## config.mk

```make
export PLATFORM = asap7
export DESIGN_NAME = seq_detect_ctrl
export DESIGN_NICKNAME = d
export VERILOG_FILES = /design/src/rtl/seq_detect_ctrl.sv
export SDC_FILE = /design/constraint.sdc
export NUM_CORES = 1
export LEC_CHECK = 0
export BUFFER_PORTS_ARGS = -buffer_cell BUFx2_ASAP7_75t_R
export CAP_MARGIN = 20
export CORE_MARGIN = 1
export CORE_UTILIZATION = 53
export CORNER = BC
export CTS_CLUSTER_DIAMETER = 8
export DETAILED_ROUTE_END_ITERATION = 16
export PLACE_DENSITY_LB_ADDON = 0.12
export SLEW_MARGIN = 0
export SYNTH_ARGS = -nofsm -noshare
export SYNTH_HDL_FRONTEND = slang
export SYNTH_SLANG_ARGS = --single-unit
```

## constraint.sdc

```tcl
# times in ps, capacitances in fF
create_clock -name clk -period 247 [get_ports clk]
set_input_delay 49.4 -clock clk [delete_from_list [all_inputs] [get_ports clk]]
set_output_delay 49.4 -clock clk [all_outputs]
set_load 1 [all_outputs]
```

## src/rtl/seq_detect_ctrl.sv

```systemverilog
// Configurable serial pattern detector with run sequencing and match counting.
// Optional SEQ_DET_IRQ_EN adds a sticky completion interrupt (irq/irq_ack).
module seq_detect_ctrl #(
  parameter int PAT_W = 4,
  parameter int CNT_W = 8,
  parameter int WIN_W = 8
) (
  input  logic                       clk,
  input  logic                       reset,
  input  logic                       cfg_wr,
  input  logic [PAT_W-1:0]           cfg_pattern,
  input  logic [$clog2(PAT_W+1)-1:0] cfg_len,
  input  logic                       cfg_overlap,
  input  logic [WIN_W-1:0]           cfg_window,
  input  logic                       start,
  input  logic                       stop,
  input  logic                       x,
  input  logic                       x_valid,
  output logic                       y,
  output logic                       busy,
  output logic                       done,
  output logic [CNT_W-1:0]           match_count,
  output logic                       cfg_err
`ifdef SEQ_DET_IRQ_EN
  ,
  output logic                       irq,
  input  logic                       irq_ack
`endif
);

  localparam int LEN_W = $clog2(PAT_W+1);
  localparam int LEN_RST = (PAT_W < 4) ? PAT_W : 4;
  localparam logic [PAT_W-1:0] PAT_RST = PAT_W'(4'b1011);

  typedef enum logic [1:0] {
    IDLE,
    RUN,
    DONE
  } state_t;

  state_t state, state_nx;

  logic [PAT_W-1:0] pat_q;
  logic [LEN_W-1:0] len_q;
  logic             ovl_q;
  logic [WIN_W-1:0] win_q;
  logic [PAT_W-2:0] hist_q;
  logic [LEN_W-1:0] fill_q;
  logic [WIN_W-1:0] scnt_q;

  logic [PAT_W-1:0] shf;
  logic [PAT_W-1:0] mask;
  logic [LEN_W:0]   fill_p1;
  logic [WIN_W-1:0] scnt_nx;
  logic             smp;
  logic             hit;
  logic             match;
  logic             win_hit;
  logic             term;
  logic             go;
  logic             cfg_ok;

  always_comb begin
    mask = '0;
    for (int i = 0; i < PAT_W; i++) begin
      mask[i] = (LEN_W'(i) < len_q);
    end
  end

  assign shf     = {hist_q, x};
  assign fill_p1 = {1'b0, fill_q} + (LEN_W+1)'(1);
  assign scnt_nx = scnt_q + WIN_W'(1);
  assign smp     = (state == RUN) && x_valid;
  assign hit     = (((shf ^ pat_q) & mask) == '0)
                && (fill_p1 >= {1'b0, len_q});
  assign match   = smp && hit;
  assign win_hit = smp && (win_q != '0) && (scnt_nx == win_q);
  assign term    = (state == RUN) && (stop || win_hit);
  assign go      = (state != RUN) && start;
  assign cfg_ok  = cfg_wr && (state != RUN)
                && (cfg_len != '0)
                && (cfg_len <= LEN_W'(PAT_W));

  always_ff @(posedge clk or posedge reset) begin
    if (reset) state <= IDLE;
    else       state <= state_nx;
  end

  always_comb begin
    state_nx = state;
    unique case (1'b1)
      go:      state_nx = RUN;
      term:    state_nx = DONE;
      default: state_nx = state;
    endcase
  end

  always_comb begin
    busy = (state == RUN);
    done = (state == DONE);
  end

  always_ff @(posedge clk or posedge reset) begin
    if (reset) begin
      pat_q       <= PAT_RST;
      len_q       <= LEN_W'(LEN_RST);
      ovl_q       <= 1'b0;
      win_q       <= '0;
      hist_q      <= '0;
      fill_q      <= '0;
      scnt_q      <= '0;
      match_count <= '0;
      y           <= 1'b0;
      cfg_err     <= 1'b0;
    end else begin
      if (cfg_ok) begin
        pat_q <= cfg_pattern;
        len_q <= cfg_len;
        ovl_q <= cfg_overlap;
        win_q <= cfg_window;
      end
      cfg_err <= cfg_wr && !cfg_ok;
      y       <= match;
      if (go) begin
        hist_q      <= '0;
        fill_q      <= '0;
        scnt_q      <= '0;
        match_count <= '0;
      end else if (smp) begin
        hist_q <= shf[PAT_W-2:0];
        scnt_q <= scnt_nx;
        // non-overlap restarts the fill so matched bits are not reused
        if (match && !ovl_q)   fill_q <= '0;
        else if (fill_q < len_q) fill_q <= fill_q + LEN_W'(1);
        if (match && (match_count != '1))
          match_count <= match_count + CNT_W'(1);
      end
    end
  end

`ifdef SEQ_DET_IRQ_EN
  always_ff @(posedge clk or posedge reset) begin
    if (reset)                irq <= 1'b0;
    else if (term)            irq <= 1'b1;
    else if (irq_ack || start) irq <= 1'b0;
  end
`endif

endmodule

```

==> results of run 1 <==
-- worst register-to-register path, stage delays in order, from the launching register on --
cell and delay [ps]:
DFFASRHQNx1_ASAP7_75t_R 53, NOR2x2_ASAP7_75t_R 13, FAx1_ASAP7_75t_R 41, INVx1_ASAP7_75t_R 14, AND2x2_ASAP7_75t_R 16, AOI221x1_ASAP7_75t_R 22
OR4x1_ASAP7_75t_R 39, XNOR2x2_ASAP7_75t_R 24, AND2x2_ASAP7_75t_R 14
-- where the power goes --
part	switching [mW]	leakage (nW)	internal, mW
Combinational	0.282	17.2	0.356
Sequential	0.112	4.68	0.341
Clock	0.0806	0.674	0.0822
Total	0.475	22.6	0.779
-- registers in the layout, summed over array words and instances (netlist names) --
name / cells
pat_q: 4
ovl_q: 1
len_q: 3
scnt_q: 8
hist_q: 3
y: 1
match_count: 8
state: 2
win_q: 8
fill_q: 3
cfg_err: 1
-- final timing paths --
kind,to,slack (ps),cells past startpoint
setup / recovery,match_count[3]$_DFFE_PP0P_,1,8
hold / removal,cfg_err$_DFF_PP0_,21,2
setup reg to reg,match_count[3]$_DFFE_PP0P_,1,8
hold reg to reg,hist_q[1]$_DFFE_PP0P_,41,1
max in group asynchronous,cfg_err$_DFF_PP0_,148,3
min in group asynchronous,fill_q[1]$_DFFE_PP0P_,35,2
-- through the flow --
stage / area [sq um] / setup TNS, ps
after floorplan: 38.5 / -4.22
after global placement: 43.1 / 0
after detailed placement: 43.1 / 0
after CTS: 44.0 / 0
after global routing: 44.2 / -10.3
final: 44.2 / 0
-- cell families (layout without fill, tap and decap cells) --
family,Yosys count,in the layout,share of synthesized area [%]
AND/OR/NAND/NOR,81,81,20.3
AO/OA/AOI/OAI,72,72,22.5
buffers and inverters,45,92,6.48
flip-flops,42,42,43.4
XOR/XNOR,15,15,6.60
adder cells (fa/ha/maj),1,1,0.557
other,1,42,0.119
-- area by class of cell --
type	count	share of cell area [%]
multi-input cells	169	41.6
flip-flops and latches	42	36.0
repair buffers	51	8.97
tie cells	42	4.16
well taps	60	3.96
inverters	34	3.46
clock buffers	7	1.88
-- routing by layer --
layer | global-route usage (%) | vias to the layer above
M3 | 13.5 | 139
M6 | 0 | 0
M1 | - | 1001
M7 | 0 | -
M2 | 19.0 | 1412
M4 | 2.81 | 16
M5 | 1.91 | 0
-- repair_timing --
item	in CTS	in global routing
resized for setup	0	2
pin swaps	2	9
setup buffers	1	2
endpoints found under the hold margin	0	0
endpoints found under the setup margin	2	9
-- placed cells by master (no fill, tap or decap), types with 2 or more instances in the layout --
master	count
DFFASRHQNx1_ASAP7_75t_R	42
TIEHIx1_ASAP7_75t_R	42
BUFx2_ASAP7_75t_R	39
INVx1_ASAP7_75t_R	32
OA21x2_ASAP7_75t_R	27
NAND2x1_ASAP7_75t_R	25
AO21x1_ASAP7_75t_R	18
BUFx3_ASAP7_75t_R	17
AND2x2_ASAP7_75t_R	14
AND3x1_ASAP7_75t_R	11
OR3x1_ASAP7_75t_R	9
XNOR2x2_ASAP7_75t_R	8
OAI21x1_ASAP7_75t_R	7
XOR2x2_ASAP7_75t_R	6
NOR2x1_ASAP7_75t_R	6
OR4x1_ASAP7_75t_R	5
AO32x1_ASAP7_75t_R	4
OAI22x1_ASAP7_75t_R	3
AOI211x1_ASAP7_75t_R	3
AO22x1_ASAP7_75t_R	3
OR5x1_ASAP7_75t_R	3
AO31x2_ASAP7_75t_R	2
OR4x2_ASAP7_75t_R	2
BUFx12_ASAP7_75t_R	2
==> impl_metrics.env, run 1 <==
export IMPL_status="finished clean"
export IMPL_grt_pass1_wl_um=1080
export IMPL_grt_max_degree=22
export IMPL_setup_violations_final=0
export IMPL_clock_sink_count=42
export IMPL_synth_cell_types=36
export IMPL_placed_cells_incl_taps=395
export IMPL_detailedRoute_firstPassIterationCount=3
export IMPL_ys_seq_area_share_pct=43.4
export IMPL_hold_class="input pin to flop"
export IMPL_dp_slack_ps=1.90
export IMPL_floorplan_io_pins=35
export IMPL_critical_path_required_ps=275
export IMPL_power_density_nw_per_um2=28400
export IMPL_ctsHtreeMaxLevel=2
export IMPL_finalHoldWorstSlack_ps=20.9
export IMPL_floorplan_core_area_sq_um=66.9
export IMPL_yosys_register_bits=42
export IMPL_synthesis_instances=257
export IMPL_drt_first_iter_violations=70
export IMPL_remaining_drc_errors=0
export IMPL_die_width_um=10.3
export IMPL_final_max_slew_violation_count=0
export IMPL_critical_path_cell_chain="NOR2x2 -> FAx1 -> INVx1 -> AND2x2 -> AOI221x1 -> OR4x1 -> XNOR2x2 -> AND2x2"
export IMPL_least_setup_slack_across_all_paths_after_layout_ps=1.21
export IMPL_ys_async_sr_fraction_pct=100
export IMPL_synthesis_yosys_warnings=1
export IMPL_total_leakage_power_nw=22.6
export IMPL_cts_buffer_depth=2
export IMPL_die_height_um=10.3
export IMPL_path_common_cell="AND2x2_ASAP7_75t_R"
export IMPL_clock_skew_final_ps=2.95
export IMPL_layout_area_seq_sq_um=15.9
export IMPL_cts_hold_buf=0
export IMPL_post_route_cells_drive_above_1_share_pct=35.9
export IMPL_timing_worst_slew_pin_value_ps=124
export IMPL_num_vias=2568
export IMPL_synth_flop_cell="DFFASRHQNx1_ASAP7_75t_R"
export IMPL_cts_made_buffers=5
export IMPL_slowest_cell_on_the_critical_path="DFFASRHQNx1_ASAP7_75t_R"
export IMPL_timing_slew_headroom_pct=61.2
export IMPL_quantity_of_i_o_buffers_inserted_on_ports=34
export IMPL_gp_routability_congestion=0.553
export IMPL_detailed_place_hpwl_um=489
export IMPL_fmaxAchievable_ghz=4.07
export IMPL_totalWireLength_um=629
export IMPL_vdd_ir_max_uv=6520
export IMPL_cts_reportedPaths_clkPinSlew_ps=27
export IMPL_fill_cells=393
export IMPL_cpLargestDelayFamily="simple AND/OR/NAND/NOR gates"
export IMPL_synth_top_cell_area_share_pct=43.4
export IMPL_ant_nets=0
export IMPL_worst_path_buf_inv=1
export IMPL_antenna_diode_count=0
export IMPL_timing_critical_path_slowest_cell_delay_ps=53
export IMPL_post_synth_most_frequent_cells="DFFASRHQNx1_ASAP7_75t_R, INVx1_ASAP7_75t_R, OA21x2_ASAP7_75t_R, NAND2x1_ASAP7_75t_R, AO21x1_ASAP7_75t_R"
export IMPL_routed_via_density=6.34
export IMPL_final_nets=369
export IMPL_global_route_usage_total_pct=7.57
export IMPL_timing_max_cap_violations=0
export IMPL_m2Wirelength_um=260
export IMPL_source_of_the_worst_register_to_register_timing_path="fill_q[0]$_DFFE_PP0P_"
export IMPL_post_synth_instance_area_sq_um=36.7
export IMPL_netlist_top_cells_area="DFFASRHQNx1_ASAP7_75t_R, OA21x2_ASAP7_75t_R, NAND2x1_ASAP7_75t_R, AO21x1_ASAP7_75t_R, INVx1_ASAP7_75t_R"
export IMPL_synth_most_common_cell="DFFASRHQNx1_ASAP7_75t_R"
export IMPL_worstSetupStartpoint="fill_q[0]$_DFFE_PP0P_"
export IMPL_tritoncts="built"
export IMPL_timing_hold_violations_final=0
export IMPL_non_filler_cells_final=405
export IMPL_critical_path_startpoint_type="flop"
export IMPL_critical_path_endpoint_type="flop"
export IMPL_timing_final_crit_share_pct=99.5
export IMPL_drt_wirelength_per_cell_um=1.55
export IMPL_grt_setup_unrepaired="yes"
export IMPL_insertion_delay_ps=40
export IMPL_finalPower_mw=1.25
export IMPL_worstPathArrival_ps=274
export IMPL_final_min_clock_period_ps=246
export IMPL_multi_input_area_sq_um=18.4
export IMPL_wl_m3_um=289
export IMPL_syn2layout_area_growth_pct=20.6
export IMPL_grt_overflow_total=0
export IMPL_row_count=30
export IMPL_crit_path_class="flop to flop"
export IMPL_min_from="cfg_wr"
export IMPL_fp_dieArea_sq_um=106
export IMPL_crit_fanout=4
export IMPL_wl_m4_um=64
export IMPL_top_layer_used="M5"
export IMPL_floorplan_initialDensity_pct=54.8
export IMPL_avgSynthCellArea_sq_um=0.143
export IMPL_grt_pass1_vias=2371
export IMPL_ctsRootBufferMaster="BUFx2_ASAP7_75t_R"
export IMPL_fin_util_pct=66.1
export IMPL_post_synth_top_area_cell="DFFASRHQNx1_ASAP7_75t_R"
No activity file was read; power rests on OpenSTA's default activity.
==> run 2: changes to the inputs <==
Settings changed: BUFFER_PORTS_ARGS -buffer_cell BUFx2_ASAP7_75t_R to -buffer_cell BUFx3_ASAP7_75t_R.
==> impl_metrics.env, run 2 (synthesis gave the netlist of run 1 again) <==
export IMPL_cts_made_buffers=5
export IMPL_dp_slack_ps=4.63
export IMPL_floorplan_core_area_sq_um=66.9
export IMPL_critical_path_cell_chain="NOR2x2 -> FAx1 -> INVx1 -> AND2x2 -> AOI221x1 -> OR4x1 -> XNOR2x2 -> AND2x2"
export IMPL_detailed_place_hpwl_um=498
export IMPL_timing_max_cap_violations=0
export IMPL_total_leakage_power_nw=23.2
export IMPL_floorplan_initialDensity_pct=54.8
export IMPL_grt_pass1_wl_um=1080
export IMPL_power_density_nw_per_um2=28500
export IMPL_sum_of_negative_setup_slack_ps=0
export IMPL_timing_slew_headroom_pct=65.8
export IMPL_vdd_ir_max_uv=4990
export IMPL_gp_routability_congestion=0.555
export IMPL_remaining_drc_errors=0
export IMPL_insertion_delay_ps=40
export IMPL_cpLargestDelayFamily="simple AND/OR/NAND/NOR gates"
export IMPL_fill_cells=373
export IMPL_die_height_um=10.3
export IMPL_critical_path_startpoint_type="flop"
export IMPL_die_width_um=10.3
export IMPL_least_setup_slack_across_all_paths_after_layout_ps=3.28
export IMPL_slowest_cell_on_the_critical_path="DFFASRHQNx1_ASAP7_75t_R"
export IMPL_cts_buffer_depth=2
export IMPL_worstPathArrival_ps=272
export IMPL_grt_overflow_total=0
export IMPL_worst_path_buf_inv=1
export IMPL_grt_pass1_vias=2355
export IMPL_detailedRoute_firstPassIterationCount=2
export IMPL_tritoncts="built"
export IMPL_status="finished clean"
export IMPL_syn2layout_area_growth_pct=21.7
export IMPL_totalWireLength_um=634
export IMPL_critical_path_endpoint_type="flop"
export IMPL_grt_max_degree=23
export IMPL_timing_worst_slew_pin_value_ps=109
export IMPL_layout_cells_most_common="BUFx3_ASAP7_75t_R"
export IMPL_drt_first_iter_violations=48
export IMPL_antenna_diode_count=0
export IMPL_global_route_usage_total_pct=7.69
export IMPL_fp_dieArea_sq_um=106
export IMPL_path_common_cell="AND2x2_ASAP7_75t_R"
export IMPL_crit_path_class="flop to flop"
export IMPL_drt_wirelength_per_cell_um=1.57
export IMPL_quantity_of_i_o_buffers_inserted_on_ports=34
export IMPL_ctsHtreeMaxLevel=2
export IMPL_registers_with_the_most_flip_flops="match_count: 8 flops, scnt_q: 8 flops, win_q: 8 flops"
export IMPL_final_min_clock_period_ps=244
export IMPL_timing_final_crit_share_pct=98.7
export IMPL_timing_critical_path_slowest_cell_delay_ps=53
export IMPL_ant_nets=0
export IMPL_routed_via_density=6.32
export IMPL_timing_hold_violations_final=0
export IMPL_setup_violations_final=0
export IMPL_critical_path_required_ps=275
export IMPL_layout_cells_most_common_list="BUFx3_ASAP7_75t_R, DFFASRHQNx1_ASAP7_75t_R, TIEHIx1_ASAP7_75t_R"
export IMPL_final_max_slew_violation_count=0
export IMPL_cts_reportedPaths_clkPinSlew_ps=30
export IMPL_clock_skew_final_ps=4.45
export IMPL_fmaxAchievable_ghz=4.10
export IMPL_clock_sink_count=42
export IMPL_final_nets=367
export IMPL_row_count=30
export IMPL_ctsRootBufferMaster="BUFx2_ASAP7_75t_R"
export IMPL_grt_setup_unrepaired="yes"
export IMPL_num_vias=2554
export IMPL_crit_fanout=4
export IMPL_hold_class="input pin to flop"
export IMPL_floorplan_io_pins=35
export IMPL_cts_hold_buf=0
export IMPL_post_route_cells_drive_above_1_share_pct=35.8
-- run 2: cell types whose count changed in the layout (fill, tap and decap cells not counted) --
cell | previous run | this run
BUFx2_ASAP7_75t_R | 39 | 5
INVx3_ASAP7_75t_R | 1 | 2
BUFx3_ASAP7_75t_R | 17 | 49
-- run 2: path summary, 6_finish.rpt --
kind / slack, ps / cells past startpoint / from / end
max in group asynchronous: 155 / 3 / reset / match_count[7]$_DFFE_PP0P_
min in group asynchronous: 29 / 2 / reset / fill_q[1]$_DFFE_PP0P_
setup reg to reg: 3 / 8 / fill_q[1]$_DFFE_PP0P_ / match_count[3]$_DFFE_PP0P_
hold reg to reg: 42 / 1 / hist_q[2]$_DFFE_PP0P_ / hist_q[2]$_DFFE_PP0P_
hold / removal: 18 / 2 / cfg_wr / cfg_err$_DFF_PP0_
setup / recovery: 3 / 8 / fill_q[1]$_DFFE_PP0P_ / match_count[3]$_DFFE_PP0P_
-- run 2: power by group --
group          total [mW]  internal (mW)  switching, mW
Clock               0.170         0.0847         0.0853
Combinational       0.645          0.360          0.284
Sequential          0.455          0.341          0.113
-- run 2: layer usage --
| layer | up-vias | routed length (um) | GRT usage, % |
|---|---|---|---|
| M6 | 0 | 0 | 0 |
| M2 | 1395 | 266 | 18.5 |
| M3 | 146 | 297 | 14.5 |
| M5 | 0 | 12 | 1.56 |
| M1 | 999 | - | - |
| M7 | - | 0 | 0 |
| M4 | 14 | 57 | 3.14 |
-- run 2: metrics by stage --
stage          instance area [sq um]  utilization (%)  power (mW)  cells  hold slack (ps)
3_5_place_dp                    43.6             65.1        1.10    395             41.6
6_report                        44.6             66.6        1.27    404             18.3
3_3_place_gp                    43.6             65.1        1.09    395             41.6
4_1_cts                         44.5             66.5        1.27    403             17.8
2_1_floorplan                   38.5                -        1.00    298             39.9
5_1_grt                         44.6             66.6        1.31    404             16.5
-- run 2: layout make-up --
| cell class | instances | area (sq um) | share of cell area (%) |
|---|---|---|---|
| Tap cell | 60 | 1.75 | 3.92 |
| Multi-Input combinational cell | 169 | 18.4 | 41.2 |
| Inverter | 34 | 1.53 | 3.43 |
| Sequential cell | 42 | 15.9 | 35.7 |
| Timing Repair Buffer | 49 | 4.29 | 9.61 |
| Clock inverter | 1 | 0.0729 | 0.163 |
| Tie cell | 42 | 1.84 | 4.12 |
| Clock buffer | 7 | 0.831 | 1.86 |
-- run 2: what timing repair did --
action,CTS,global route
setup buffers,0,1
setup endpoints to repair,1,8
resized for setup,0,2
pin swaps,2,6
==> run 3: changes to the inputs <==
Settings changed: PLACE_DENSITY set to 0.88, PLACE_DENSITY_LB_ADDON 0.12 to not set.
==> impl_metrics.env, run 3 (synthesis gave the netlist of run 1 again) <==
export IMPL_cts_buffer_depth=2
export IMPL_floorplan_io_pins=35
export IMPL_syn2layout_area_growth_pct=21.6
export IMPL_cts_made_buffers=5
export IMPL_grt_setup_unrepaired="yes"
export IMPL_clock_sink_count=42
export IMPL_final_min_clock_period_ps=245
export IMPL_cts_reportedPaths_clkPinSlew_ps=28
export IMPL_critical_path_endpoint_type="flop"
export IMPL_power_density_nw_per_um2=28500
export IMPL_global_route_usage_total_pct=7.80
export IMPL_ant_nets=0
export IMPL_timing_hold_violations_final=0
export IMPL_place_area_sq_um=43.5
export IMPL_status="finished clean"
export IMPL_die_height_um=10.3
export IMPL_drt_wirelength_per_cell_um=1.60
export IMPL_ctsRootBufferMaster="BUFx2_ASAP7_75t_R"
export IMPL_timing_final_crit_share_pct=99.2
export IMPL_ctsHtreeMaxLevel=2
export IMPL_floorplan_initialDensity_pct=54.8
export IMPL_critical_path_startpoint_type="flop"
export IMPL_clock_skew_final_ps=3.95
export IMPL_drt_first_iter_violations=77
export IMPL_grt_overflow_total=0
export IMPL_final_max_slew_violation_count=0
export IMPL_totalWireLength_um=645
export IMPL_layout_cells_most_common="BUFx3_ASAP7_75t_R"
export IMPL_timing_slew_headroom_pct=64.4
export IMPL_total_leakage_power_nw=23.3
export IMPL_num_vias=2658
export IMPL_fmaxAchievable_ghz=4.08
export IMPL_cts_hold_buf=0
export IMPL_fin_util_pct=66.6
export IMPL_finalInstanceArea_sq_um=44.6
export IMPL_timing_max_cap_violations=0
export IMPL_finalHoldWorstSlack_ps=18.5
export IMPL_die_width_um=10.3
export IMPL_remaining_drc_errors=0
export IMPL_gp_routability_congestion=0.546
export IMPL_grt_pass1_vias=2418
export IMPL_hold_class="input pin to flop"
export IMPL_fp_dieArea_sq_um=106
export IMPL_routed_via_density=6.60
export IMPL_quantity_of_i_o_buffers_inserted_on_ports=34
export IMPL_setup_violations_final=0
export IMPL_placed_cells_incl_taps=393
export IMPL_detailed_place_hpwl_um=497
export IMPL_detailedRoute_firstPassIterationCount=3
export IMPL_row_count=30
export IMPL_least_setup_slack_across_all_paths_after_layout_ps=1.90
export IMPL_final_nets=366
export IMPL_finalPower_mw=1.27
export IMPL_sum_of_negative_setup_slack_ps=0
export IMPL_post_route_cells_drive_above_1_share_pct=35.6
export IMPL_timing_worst_slew_pin_value_ps=114
export IMPL_layout_cells_most_common_list="BUFx3_ASAP7_75t_R, DFFASRHQNx1_ASAP7_75t_R, TIEHIx1_ASAP7_75t_R"
export IMPL_crit_fanout=4
export IMPL_critical_path_required_ps=275
export IMPL_grt_pass1_wl_um=1110
export IMPL_antenna_diode_count=0
export IMPL_floorplan_core_area_sq_um=66.9
export IMPL_grt_max_degree=32
export IMPL_non_filler_cells_final=403
export IMPL_crit_path_class="flop to flop"
export IMPL_registers_with_the_most_flip_flops="match_count: 8 flops, scnt_q: 8 flops, win_q: 8 flops"
export IMPL_vdd_ir_max_uv=6150
export IMPL_worstPathArrival_ps=273
export IMPL_insertion_delay_ps=40
export IMPL_dp_slack_ps=2.45
export IMPL_tritoncts="built"
## run 3: cell count changes in the layout (fill, tap and decap cells not counted), sizes merged
cell and delta:
BUF -1
## run 3: final timing paths
check / from / end / slack, ps / cells after the start
setup / recovery: fill_q[1]$_DFFE_PP0P_ / match_count[3]$_DFFE_PP0P_ / 2 / 8
hold / removal: cfg_wr / cfg_err$_DFF_PP0_ / 18 / 2
setup reg to reg: fill_q[1]$_DFFE_PP0P_ / match_count[3]$_DFFE_PP0P_ / 2 / 8
hold reg to reg: hist_q[0]$_DFFE_PP0P_ / hist_q[1]$_DFFE_PP0P_ / 41 / 1
max in group asynchronous: reset / scnt_q[5]$_DFFE_PP0P_ / 155 / 3
min in group asynchronous: reset / win_q[7]$_DFFE_PP0P_ / 29 / 2
## run 3: final cells by class
type / count / area [sq um]
Clock inverter: 1 / 0.0729
Timing Repair Buffer: 48 / 4.26
Tie cell: 42 / 1.84
Inverter: 34 / 1.53
Tap cell: 60 / 1.75
Fill cell: 342 / 22.4
Sequential cell: 42 / 15.9
Multi-Input combinational cell: 169 / 18.4
Clock buffer: 7 / 0.831
## run 3: where the power goes
part	switching, mW	internal [mW]	leakage [nW]
registers	0.113	0.341	4.68
logic	0.287	0.361	17.9
clock network	0.0852	0.0846	0.723
total	0.485	0.787	23.3
## run 3: what timing repair did
action | in CTS | in global routing
setup buffers | 2 | 0
gates resized for setup | 0 | 2
endpoints found under the hold margin | 0 | 0
pin swaps | 2 | 6
setup endpoints to repair | 2 | 7
gates cloned | 0 | 0
## run 3: layer usage
metal	track usage [%]	vias up	wire length [um]
M1	-	995	-
M2	18.2	1465	241
M3	15.2	183	312
M4	2.25	15	71
M5	2.41	0	19
M6	0	0	0
M7	0	-	0
## run 3: critical path: stages, from the launching register on
cell	delay [ps]
DFFASRHQNx1_ASAP7_75t_R	53
NOR2x2_ASAP7_75t_R	13
FAx1_ASAP7_75t_R	38
INVx1_ASAP7_75t_R	14
AND2x2_ASAP7_75t_R	16
AOI221x1_ASAP7_75t_R	21
OR4x1_ASAP7_75t_R	39
XNOR2x2_ASAP7_75t_R	23
AND2x2_ASAP7_75t_R	14
